## src/rtl/arm7_mem_pkg.sv

```systemverilog
// -----------------------------------------------------------------------------
// arm7_mem_pkg
// Shared types and helpers for the ARM7 memory-access stage:
//   mem_size_t  - transfer size encoding as produced by execute
//   mem_state_t - memory stage FSM states
//   wb_rec_t    - one writeback record for the register file
//   store_be    - byte-lane enables for a store of a given size/offset
//   store_wdata - lane-replicated store data for a given size
// -----------------------------------------------------------------------------
package arm7_mem_pkg;

  typedef enum logic [1:0] {
    SIZE_BYTE = 2'b00,
    SIZE_HALF = 2'b01,
    SIZE_WORD = 2'b10
  } mem_size_t;

  typedef enum logic {
    IDLE = 1'b0,
    BUS  = 1'b1
  } mem_state_t;

  typedef struct packed {
    logic        valid;
    logic [3:0]  addr;
    logic [31:0] data;
    logic        en;
  } wb_rec_t;

  // Byte-lane enables; size 2'b11 falls through to word.
  function automatic logic [3:0] store_be(input logic [1:0] size, input logic [1:0] off);
    logic [3:0] be;
    case (size)
      SIZE_BYTE: be = 4'b0001 << off;
      SIZE_HALF: be = off[1] ? 4'b1100 : 4'b0011;
      default:   be = 4'b1111;
    endcase
    return be;
  endfunction

  // Replicate the low-order store data across every lane it may land in,
  // so the bus slave only has to honour the byte enables.
  function automatic logic [31:0] store_wdata(input logic [1:0] size, input logic [31:0] d);
    logic [31:0] w;
    case (size)
      SIZE_BYTE: w = {4{d[7:0]}};
      SIZE_HALF: w = {2{d[15:0]}};
      default:   w = d;
    endcase
    return w;
  endfunction

endpackage

```

## src/rtl/arm7_load_align.sv

```systemverilog
// -----------------------------------------------------------------------------
// arm7_load_align
// Combinational load-data alignment for ARM7 loads.
//   rdata  in  32  raw word from the bus
//   offset in  2   byte offset of the original address
//   size   in  2   mem_size_t encoding (2'b11 treated as word)
//   data   out 32  aligned, zero-extended load data
// Word loads use the ARM7 unaligned rotate; halfword loads ignore offset[0].
// -----------------------------------------------------------------------------
module arm7_load_align
  import arm7_mem_pkg::*;
(
  input  logic [31:0] rdata,
  input  logic [1:0]  offset,
  input  logic [1:0]  size,
  output logic [31:0] data
);

  logic [31:0] rot_s;

  // Rotate the word right by 8*offset; the low byte is then also the addressed byte lane.
  always_comb begin
    rot_s = rdata;
    case (offset)
      2'b00:   rot_s = rdata;
      2'b01:   rot_s = {rdata[7:0],  rdata[31:8]};
      2'b10:   rot_s = {rdata[15:0], rdata[31:16]};
      2'b11:   rot_s = {rdata[23:0], rdata[31:24]};
      default: rot_s = rdata;
    endcase
  end

  // Select and zero-extend according to the transfer size.
  always_comb begin
    data = 32'h0000_0000;
    case (size)
      SIZE_BYTE: data = {24'h00_0000, rot_s[7:0]};
      SIZE_HALF: data = offset[1] ? {16'h0000, rdata[31:16]} : {16'h0000, rdata[15:0]};
      default:   data = rot_s;
    endcase
  end

endmodule

```

## src/rtl/arm7_mem_stage.sv

```systemverilog
// -----------------------------------------------------------------------------
// arm7_mem_stage
// Memory-access stage downstream of execute. Non-memory ops pass straight to
// writeback with one cycle of latency; loads/stores run a req/ack transfer on
// the data bus while execute is stalled.
// Ports:
//   clk, rst_n                 clock, async active-low reset
//   ex_*                       execute result / memory request
//   stall_out                  execute must hold (combinational)
//   bus_req/write/addr/be/wdata registered bus request, stable during transfer
//   bus_rdata/ack/err          bus response (ignored outside BUS)
//   wb_valid/addr/data/en      registered writeback record (1-cycle pulse)
//   data_abort                 1-cycle pulse on bus error or timeout
// -----------------------------------------------------------------------------
module arm7_mem_stage
  import arm7_mem_pkg::*;
#(
  parameter int unsigned TIMEOUT = 255,
  parameter int unsigned ADDR_W  = 32
) (
  input  logic              clk,
  input  logic              rst_n,
  input  logic              ex_valid,
  input  logic              ex_mem_req,
  input  logic              ex_mem_write,
  input  logic [1:0]        ex_mem_size,
  input  logic [ADDR_W-1:0] ex_addr,
  input  logic [31:0]       ex_store_data,
  input  logic [31:0]       ex_result,
  input  logic [3:0]        ex_rd,
  input  logic              ex_we,
  output logic              stall_out,
  output logic              bus_req,
  output logic              bus_write,
  output logic [ADDR_W-1:0] bus_addr,
  output logic [3:0]        bus_be,
  output logic [31:0]       bus_wdata,
  input  logic [31:0]       bus_rdata,
  input  logic              bus_ack,
  input  logic              bus_err,
  output logic              wb_valid,
  output logic [3:0]        wb_addr,
  output logic [31:0]       wb_data,
  output logic              wb_en,
  output logic              data_abort
);

  localparam bit          TO_EN   = (TIMEOUT != 32'd0);
  localparam logic [31:0] TO_LAST = 32'(TIMEOUT - 32'd1);

  mem_state_t  state_r;
  logic [31:0] tcnt_r;
  logic [1:0]  size_r;
  logic [1:0]  off_r;
  logic        write_r;
  logic [3:0]  rd_r;
  logic        we_r;
  wb_rec_t     pend_r;

  logic        in_bus_s;
  logic        timeout_hit_s;
  logic        done_s;
  logic        accept_s;
  logic        accept_mem_s;
  logic        accept_alu_s;
  logic [31:0] load_data_s;

  assign in_bus_s      = (state_r == BUS);
  assign timeout_hit_s = TO_EN && in_bus_s && (tcnt_r == TO_LAST);
  assign done_s        = in_bus_s && (bus_ack || bus_err || timeout_hit_s);
  assign stall_out     = in_bus_s && !(bus_ack || bus_err || timeout_hit_s);
  assign accept_s      = ex_valid && !stall_out;
  assign accept_mem_s  = accept_s && ex_mem_req;
  assign accept_alu_s  = accept_s && !ex_mem_req;

  arm7_load_align u_align (
    .rdata  (bus_rdata),
    .offset (off_r),
    .size   (size_r),
    .data   (load_data_s)
  );

  // FSM, transfer capture, bus request registers and timeout counter.
  always_ff @(posedge clk or negedge rst_n) begin
    if (!rst_n) begin
      state_r   <= IDLE;
      tcnt_r    <= 32'd0;
      size_r    <= 2'b00;
      off_r     <= 2'b00;
      write_r   <= 1'b0;
      rd_r      <= 4'd0;
      we_r      <= 1'b0;
      bus_req   <= 1'b0;
      bus_write <= 1'b0;
      bus_addr  <= '0;
      bus_be    <= 4'b0000;
      bus_wdata <= 32'h0000_0000;
    end else if (accept_mem_s) begin
      // Also taken in a completing cycle, giving back-to-back transfers.
      state_r   <= BUS;
      tcnt_r    <= 32'd0;
      size_r    <= ex_mem_size;
      off_r     <= ex_addr[1:0];
      write_r   <= ex_mem_write;
      rd_r      <= ex_rd;
      we_r      <= ex_we;
      bus_req   <= 1'b1;
      bus_write <= ex_mem_write;
      bus_addr  <= {ex_addr[ADDR_W-1:2], 2'b00};
      bus_be    <= store_be(ex_mem_size, ex_addr[1:0]);
      bus_wdata <= store_wdata(ex_mem_size, ex_store_data);
    end else if (done_s) begin
      state_r <= IDLE;
      bus_req <= 1'b0;
    end else if (in_bus_s) begin
      tcnt_r <= tcnt_r + 32'd1;
    end
  end

  // Writeback record. A completing transfer owns the slot; an ALU op accepted
  // in that same cycle is parked in pend_r and emitted one cycle later, and
  // further ALU ops stay one cycle behind until a bubble drains the slot.
  always_ff @(posedge clk or negedge rst_n) begin
    if (!rst_n) begin
      wb_valid   <= 1'b0;
      wb_addr    <= 4'd0;
      wb_data    <= 32'h0000_0000;
      wb_en      <= 1'b0;
      data_abort <= 1'b0;
      pend_r     <= '0;
    end else begin
      wb_valid   <= 1'b0;
      wb_en      <= 1'b0;
      data_abort <= 1'b0;
      if (done_s) begin
        wb_valid <= 1'b1;
        wb_addr  <= rd_r;
        if (bus_err) begin
          wb_data    <= 32'h0000_0000;
          data_abort <= 1'b1;
        end else if (bus_ack) begin
          wb_data <= write_r ? 32'h0000_0000 : load_data_s;
          wb_en   <= we_r && !write_r;
        end else begin
          wb_data    <= 32'h0000_0000;
          data_abort <= 1'b1;
        end
      end else if (pend_r.valid) begin
        wb_valid <= 1'b1;
        wb_addr  <= pend_r.addr;
        wb_data  <= pend_r.data;
        wb_en    <= pend_r.en;
      end else if (accept_alu_s) begin
        wb_valid <= 1'b1;
        wb_addr  <= ex_rd;
        wb_data  <= ex_result;
        wb_en    <= ex_we;
      end
      if (accept_alu_s && (done_s || pend_r.valid)) begin
        pend_r <= '{valid: 1'b1, addr: ex_rd, data: ex_result, en: ex_we};
      end else begin
        pend_r.valid <= 1'b0;
      end
    end
  end

endmodule

```

## config.mk

```make
export PLATFORM = ihp-sg13g2
export DESIGN_NAME = arm7_mem_stage
export DESIGN_NICKNAME = d
export VERILOG_FILES = /design/src/rtl/arm7_mem_pkg.sv /design/src/rtl/arm7_load_align.sv /design/src/rtl/arm7_mem_stage.sv
export SDC_FILE = /design/constraint.sdc
export NUM_CORES = 1
export LEC_CHECK = 0
export BUFFER_PORTS_ARGS = -buffer_cell sg13g2_buf_2
export CORE_UTILIZATION = 39
export CTS_CLUSTER_DIAMETER = 100
export DETAILED_ROUTE_END_ITERATION = 12
export MAX_ROUTING_LAYER = Metal4
export SLEW_MARGIN = 20
export SYNTH_ARGS = -nofsm -noshare
export SYNTH_HDL_FRONTEND = slang
export SYNTH_SLANG_ARGS = --single-unit
```

## constraint.sdc

```tcl
create_clock -name clk -period 5.1 [get_ports clk]
set_clock_uncertainty 0.15 [all_clocks]
set_input_delay 1.02 -clock clk [delete_from_list [all_inputs] [get_ports clk]]
set_output_delay 1.02 -clock clk [all_outputs]
set_load 0.05 [all_outputs]
```

Yosys cells after proc, flatten, opt, wreduce, memory -nomap -nowiden
Cells that the tools add are included.

Add/sub/neg operators: 1. Eq/ne operators: 7. Shift-type cells: 1. Muxes and demuxes: 32. Reduce and logical (&&, ||, !) cells: 22.

Operator list (number): $mux 32 (9); $pmux 32 s2 (2); $pmux 32 s4 (1); $add 32x1->32 const B (1); $eq 32x8->1 const B (1); $mux 16 (1); $mux 4 (4); $mux 1 (14); $logic_and 1x1->1 (8); $pmux 4 s2 (1); $eq 2x1->1 const B (3); $logic_not 2->1 (3); $eq 2x2->1 const B (2); $logic_not 1->1 (4); $reduce_bool 2->1 (2); $shl 1x2->4 const A (1); $logic_or 1x1->1 (3); $reduce_bool 3->1 (1); $ne 2x1->1 const B (1); $reduce_and 2->1 (1).

Register bits: 186. Input port bits: 142. Word-level logic and storage cells: 82.

Depth between registers and ports, before layout
Gate-level depths: netlist of the first run.

Depth in word-level cells: 11. Gate-level depth with buffers: 11. Gate-level depth less buffers: 7.

Cells and area by module
From an unflattened synthesis of the first run, not the netlist that was laid out.

Cells, all modules: 848. Area total of the unflattened synthesis: 17498.4 um2.

Modules (own cells, without submodules): arm7_mem_stage (instances 1, cells each 756, area each 15687.8 um2, seq. area each 9111.9 um2); arm7_load_align (instances 1, cells each 92, area each 1810.6 um2, seq. area each 0.0 um2).

Worst setup path before layout of the first run
Ideal clock, no wire load.

Kind: input to output. Start: in bus_err. End: out stall_out. Arrival: 1610 ps. Data required time: 3930 ps. Path slack: 2320 ps. Stages: 5. Path buffers: 1. Cells stage by stage: nor2_1 -> and2_1 -> buf_1 -> nand2b_1 -> inv_2.

Cells in the longest elaborated chain, start to end: 4.

RTL lines: start, declared (line arm7_mem_stage.sv:40) `input logic bus_err,`; $logic_or 1x1->1 (2 in series) (line arm7_mem_stage.sv:71) `assign stall_out = in_bus_s && !(bus_ack || bus_err || timeout_hit_s);`; $logic_not 1->1 (line arm7_mem_stage.sv:71); $logic_and 1x1->1 (line arm7_mem_stage.sv:71); end, declared (line arm7_mem_stage.sv:32) `output logic stall_out,`.

No other way between the ends.

Final worst setup path of the first run
Ends and elaborated chain as after synthesis.

==> impl_metrics.tcl, run 1 <==
set metrics [dict create \
    status "complete, but fails checks" \
    violations "fanout limit" \
    ys_types 34 \
    start_util 0.3998 \
    synth_area_um2 17590 \
    route.metal4.wl_um 669 \
    cts-htree-levels 5 \
    power.switching_mw 1.011 \
    seqCellArea_um2 9112 \
    dp.cells 1200 \
    worst_r2r_endpoint "bus_be[3]" \
    reg2regPathDepth 9 \
    drc 0 \
    p_int_mw 3.493 \
    hpwl_mm 32.16 \
    wl_metal3_mm 19.75 \
    p_comb_frac 0.172 \
    ys.warnings.count 1 \
    n_fill_cell 2517 \
    cpLargestDelayFamily "simple AND/OR/NAND/NOR gates" \
    synthCells 920 \
    grt_usage 0.1186 \
    ctsResizeCount 0 \
    vias 7929 \
    die_y_um 247.4 \
    hold_buffers 0 \
    startpoint "bus_err" \
    n_antenna_cell 0 \
    wl_metal2_mm 19.95 \
    synth-seq-cells 186 \
    setup_tns_ns 0 \
    antenna_found_initial 0 \
    critPathBufInv 3 \
    critical_path.slowest_cell "and2_1" \
    crit_top_cell "buf_2" \
    hold_violations 0 \
    tapCellCount 0 \
    grt_overflow 0 \
    max_stage_delay_ns 0.23 \
    period_share 0.6128 \
    path_class "input port to output pin" \
    drtPass1Iterations 5 \
    slew_violations 0 \
    ir_drop_mv 3.128 \
    numCtsBuffers 49 \
    finalCriticalPeriod_ns 3.125 \
    seq_power_share 0.518 \
    multiInputGateArea_um2 7570 \
    grt_max_degree 17 \
    ant_nets 0 \
    die-area_um2 61200 \
    final_cells 1255 \
    core.rowCount 55 \
    final_nets 1393 \
    finalSetupViolations 0 \
    port_buffers 249 \
    cts_tree "done" \
    seq_area_frac_synth 0.5179 \
    layout-drive-gt1-share 0.2422 \
    drv_fanout 1 \
    worstPathRequired_ns 3.93 \
    clockPowerShare 0.310 \
    vias_per_cell 6.318 \
    rsz0062_at_grt "false" \
    p_sw_frac 0.2243 \
    reg2reg_setup_slack_ns 2.74 \
    fmax_mhz 320.0 \
    routed_wl_mm 40.36 \
    start_kind "input port" \
    die_w_um 247.4 \
    arrival_ns 1.96 \
    drtIter0Drc 424 \
    worstMarginPinSlew_ns 0.5787 \
    crit_chain "buf_2 -> nor2_1 -> and2_1 -> nand2b_1 -> inv_2 -> buf_2" \
    hold_path_depth 2 \
    wl_per_cell_um 32.16 \
    gp_congestion 0.7259 \
    num_io_pins 252 \
    r2r_start "tcnt_r[27]" \
    grt_pass1_wl_mm 60.97 \
    relSlewSlack 0.7692 \
    root_buffer "buf_8" \
    clkSinkCount 186 \
    hold_start "bus_wdata[25]" \
    syn_to_final_growth_pct 21.67 \
    hold_class "register to register" \
    cp-end-kind "output pin" \
    clock_latency_ns 0.37 \
    power_density_nw_per_um2 210.5 \
    clk_pin_slew_ns 0.03 \
    grt_pass1_vias 8618 \
    postCtsSetupBuffers 0 \
    leakage_nw 1552 \
    core_area_um2 44010 \
    cp_max_fo 7 \
    cts_buffer_depth 3 \
    maxCapViolations 0 \
    whs_ns 0.1344 \
    worstHoldEndpoint "bus_wdata[25]" \
    syn_avg_cell_area_um2 19.12 \
]
==> cells in the mapped netlist <==
cell type	count	area, um^2
nand3b_1	1	12.70
buf_1	56	406.4
nand2_1	82	595.1
nand4_1	13	141.5
xnor2_1	7	101.6
nor4_2	3	65.32
inv_1	14	76.20
o21ai_1	110	997.9
a221oi_1	37	537.1
buf_16	3	136.1
nor2b_1	52	471.7
nand3_1	19	172.4
inv_2	1	7.258
xor2_1	18	261.3
nor3_1	3	27.22
or4_1	2	29.03
nor2_1	55	399.2
nand2b_1	23	208.7
buf_2	19	172.4
buf_4	4	58.06
mux2_1	98	1778
or2_1	4	36.29
a21o_1	12	152.4
nor2_2	1	10.89
buf_8	2	47.17
mux4_1	23	876.4
dfrbpq_1	186	9112
tielo	1	7.258
nor4_1	6	65.32
a21oi_1	46	417.3
and2_1	10	90.72
or3_1	2	25.40
and4_1	4	58.06
and3_1	3	38.10
==> tightest hold or removal path: cells and delay by family, from the launching register on <==
family | cells | cell delay (ns)
flip-flops | 1 | 0.18
AND/OR/NAND/NOR | 1 | 0.04
AO/OA/AOI/OAI | 1 | 0.04
==> worst max-delay path by stage <==
| stage | end | slack, ns | cells after the start |
|---|---|---|---|
| final | stall_out | 1.97 | 6 |
| after detailed placement | bus_be[1] | 1.81 | 9 |
| after global placement | bus_be[1] | 1.87 | 9 |
| after floorplan | stall_out | 2.32 | 5 |
| after CTS | stall_out | 1.94 | 6 |
| after global routing | stall_out | 1.88 | 6 |
==> power groups by stage <==
stage	Sequential (mW)	Combinational (mW)	Clock, mW
2_1_floorplan	2.55	0.314	0
3_3_place_gp	2.35	0.769	0
3_5_place_dp	2.35	0.776	0
4_1_cts	2.33	0.778	1.42
5_1_grt	2.35	0.824	1.49
6_report	2.33	0.775	1.40
==> state kept, by name (all words and copies together) (netlist names) <==
register	flops
wb_data	32
bus_addr	30
pend_r	38
wb_valid	1
in_bus_s	1
bus_wdata	32
off_r	2
tcnt_r	32
data_abort	1
size_r	2
rd_r	4
wb_en	1
wb_addr	4
write_r	1
we_r	1
bus_be	4
==> routing by layer <==
layer   global-route usage  part of all wire  vias up
Metal5                   -                 0        -
Metal4            0.001705             0.017        0
Metal3              0.1492              0.49       94
Metal2              0.1965              0.49     3735
Metal1                   -                 -     4100
==> cells in the final DEF, fill, tap and decap left out, types with 4 or more instances in the layout <==
| cell | Yosys | layout |
|---|---|---|
| buf_1 | 56 | 113 |
| nor2_1 | 55 | 55 |
| xnor2_1 | 7 | 7 |
| xor2_1 | 18 | 18 |
| nand3_1 | 19 | 19 |
| a21o_1 | 12 | 12 |
| a21oi_1 | 46 | 46 |
| nor4_1 | 6 | 6 |
| buf_2 | 19 | 250 |
| nand4_1 | 13 | 13 |
| inv_1 | 14 | 20 |
| buf_16 | 3 | 16 |
| nor2b_1 | 52 | 52 |
| and2_1 | 10 | 10 |
| mux2_1 | 98 | 98 |
| mux4_1 | 23 | 23 |
| a221oi_1 | 37 | 37 |
| or2_1 | 4 | 4 |
| nand2b_1 | 23 | 23 |
| o21ai_1 | 110 | 110 |
| dfrbpq_1 | 186 | 186 |
| buf_8 | 2 | 33 |
| and4_1 | 4 | 4 |
| nand2_1 | 82 | 82 |
==> layout make-up <==
| type | instances | share of cell area |
|---|---|---|
| multi-input combinational | 634 | 0.3536 |
| tie | 2 | 0.0006781 |
| clock buffer | 49 | 0.07027 |
| inverter | 15 | 0.003899 |
| clock inverter | 6 | 0.001526 |
| sequential | 186 | 0.4257 |
| timing repair buffer | 363 | 0.1443 |
==> cell families (layout without fill, tap and decap cells) <==
group,after synthesis,count (layout),synth area share
XOR/XNOR,25,25,0.02063
other,1,2,0.0004125
multiplexers,121,121,0.1509
AO/OA/AOI/OAI,205,205,0.1196
AND/OR/NAND/NOR,283,283,0.1391
buffers and inverters,99,433,0.05136
flip-flops,186,186,0.5179
==> stage by stage <==
step	cell area, um^2	utilization	worst slack [ns]	total power [mW]
after floorplan	17600	-	2.320	2.860
after global placement	19870	0.4515	1.867	3.117
after detailed placement	19870	0.4515	1.807	3.122
after CTS	21400	0.4864	1.941	4.533
after global routing	21400	0.4864	1.880	4.660
final	21400	0.4864	1.975	4.505
Power figures use the tool's default switching activity.
==> run 2: changes to the inputs <==
==> constraint.sdc (replaced) <==
create_clock -name clk -period 3 [get_ports clk]
set_clock_uncertainty 0.15 [all_clocks]
set_input_delay 0.6 -clock clk [delete_from_list [all_inputs] [get_ports clk]]
set_output_delay 0.6 -clock clk [all_outputs]
set_load 0.05 [all_outputs]
==> run 2 against run 1 <==
Compared with the run above:
- the flow still finishes with violations (fanout limit)
- final area rose by 0.24%
- utilization rose by 0.12 points
- final cell count rose by 0.40%
- count of clock-buffer cells in the layout did not move
- non-clock buffer count rose by 5
- total power rose by 70%
- highest routed layer unchanged
==> impl_metrics.tcl, run 2 (same netlist as run 1, synthesis figures left out) <==
set metrics [dict create \
    drv_fanout 1 \
    seqCellArea_um2 9112 \
    root_buffer "buf_8" \
    n_fill_cell 2524 \
    gp_congestion 0.7236 \
    path_class "register to output pin" \
    route.metal4.wl_um 588 \
    design_area_um2 21460 \
    slew_violations 0 \
    ant_nets 0 \
    clkSinkCount 186 \
    hold_violations 0 \
    cp-end-kind "output pin" \
    hpwl_mm 32.02 \
    max_stage_delay_ns 0.31 \
    crit_chain "nor4_1 -> nand3_1 -> nor4_2 -> nand2b_1 -> inv_2 -> buf_2" \
    ctsResizeCount 0 \
    grt_overflow 0 \
    final_nets 1398 \
    start_util 0.3998 \
    clk_pin_slew_ns 0.03 \
    top_register "pend_r" \
    grt_pass1_wl_mm 59.88 \
    vias_per_cell 6.264 \
    cts-htree-levels 5 \
    drtIter0Drc 415 \
    violations "fanout limit" \
    reg2regPathDepth 7 \
    setup_tns_ns 0 \
    hold_path_depth 2 \
    postCtsSetupBuffers 0 \
    fmax_mhz 395.2 \
    cp_max_fo 6 \
    n_antenna_cell 0 \
    power.switching_mw 1.714 \
    grt_pass1_vias 8514 \
    vias 7893 \
    syn_to_final_growth_pct 21.96 \
    die-area_um2 61200 \
    period_share 0.8434 \
    worst_r2r_endpoint "pend_r[26]" \
    numCtsBuffers 49 \
    drc 0 \
    power_density_nw_per_um2 356.8 \
    cts_buffer_depth 3 \
    rsz0062_at_grt "false" \
    critical_path.slowest_cell "nor4_2" \
    seq_power_share 0.518 \
    largest_reg_flops 38 \
    wl_per_cell_um 31.68 \
    antenna_found_initial 0 \
    core_area_um2 44010 \
    cts_tree "done" \
    routed_wl_mm 39.92 \
    p_int_mw 5.940 \
    multiInputGateArea_um2 7570 \
    reg2reg_setup_slack_ns 0.87 \
    relSlewSlack 0.7833 \
    worstPathRequired_ns 2.25 \
    die_w_um 247.4 \
    maxCapViolations 0 \
    wl_metal3_mm 19.14 \
    num_io_pins 252 \
    dpl_cell_area_um2 19920 \
    hold_class "register to register" \
    dp.cells 1205 \
    final_common_cell "buf_2" \
    die_y_um 247.4 \
    final_cells 1260 \
    final_util 0.4875 \
    ir_drop_mv 4.225 \
    core.rowCount 55 \
    start_kind "register" \
    startpoint "tcnt_r[21]" \
    grt_max_degree 17 \
    r2r_start "tcnt_r[21]" \
    leakage_nw 1550 \
    endpoint "stall_out" \
    drtPass1Iterations 4 \
    clock_latency_ns 0.37 \
    hold_buffers 0 \
    worstMarginPinSlew_ns 0.5432 \
    grt_usage 0.1165 \
    layout-drive-gt1-share 0.2452 \
    p_comb_frac 0.172 \
    p_sw_frac 0.2239 \
    arrival_ns 1.78 \
    final_cell_mix "254 x buf_2, 186 x dfrbpq_1, 113 x buf_1" \
    power_mw 7.656 \
    tapCellCount 0 \
    wl_metal2_mm 20.19 \
    clockPowerShare 0.311 \
    status "complete, but fails checks" \
    finalCriticalPeriod_ns 2.530 \
    finalSetupViolations 0 \
    port_buffers 249 \
]
run 2: cell types whose count changed in the layout (fill, tap and decap cells not counted), sizes merged:
cell	change
buf	+5
run 2: worst min path at each step:
| stage | start | to | slack (ns) |
|---|---|---|---|
| 4_1_cts | bus_wdata[30] | bus_wdata[30] | 0.14 |
| 2_1_floorplan | we_r | wb_en | 0.13 |
| 3_3_place_gp | bus_wdata[28] | bus_wdata[28] | 0.12 |
| 6_report | bus_wdata[20] | bus_wdata[20] | 0.13 |
| 3_5_place_dp | bus_wdata[30] | bus_wdata[30] | 0.13 |
| 5_1_grt | bus_wdata[20] | bus_wdata[20] | 0.15 |
run 2: area by class of cell:
class / count / share of cell area
multi-input combinational: 634 / 0.3528
sequential: 186 / 0.4247
clock inverter: 6 / 0.001522
tie: 2 / 0.0006765
clock buffer: 49 / 0.07011
timing repair buffer: 368 / 0.1463
inverter: 15 / 0.003890
run 2: routing by layer:
metal   track usage  vias to the layer above  share of wire
Metal1            -                     4104              -
Metal2       0.1960                     3675           0.51
Metal3       0.1453                      114           0.48
Metal4    0.0001421                        0          0.015
Metal5            -                        -              0
run 2: through the flow:
stage	hold slack (ns)	setup slack [ns]
3_3_place_gp	0.1234	0.5046
5_1_grt	0.1460	0.3436
3_5_place_dp	0.1275	0.4868
2_1_floorplan	0.1343	1.060
4_1_cts	0.1362	0.4517
6_report	0.1323	0.4698
run 2: worst max-delay path: cells and delay by family, from the launching register on:
family / cells / cell delay [ns]
buffers and inverters: 2 / 0.27
AND/OR/NAND/NOR: 4 / 0.92
flip-flops: 1 / 0.22
run 2: power groups by stage:
| stage | registers (mW) | logic [mW] | clock network, mW |
|---|---|---|---|
| after detailed placement | 3.99 | 1.32 | 0 |
| final | 3.96 | 1.31 | 2.38 |
| after floorplan | 4.33 | 0.534 | 0 |
| after global routing | 3.99 | 1.40 | 2.52 |
| after global placement | 3.99 | 1.30 | 0 |
| after CTS | 3.97 | 1.32 | 2.42 |
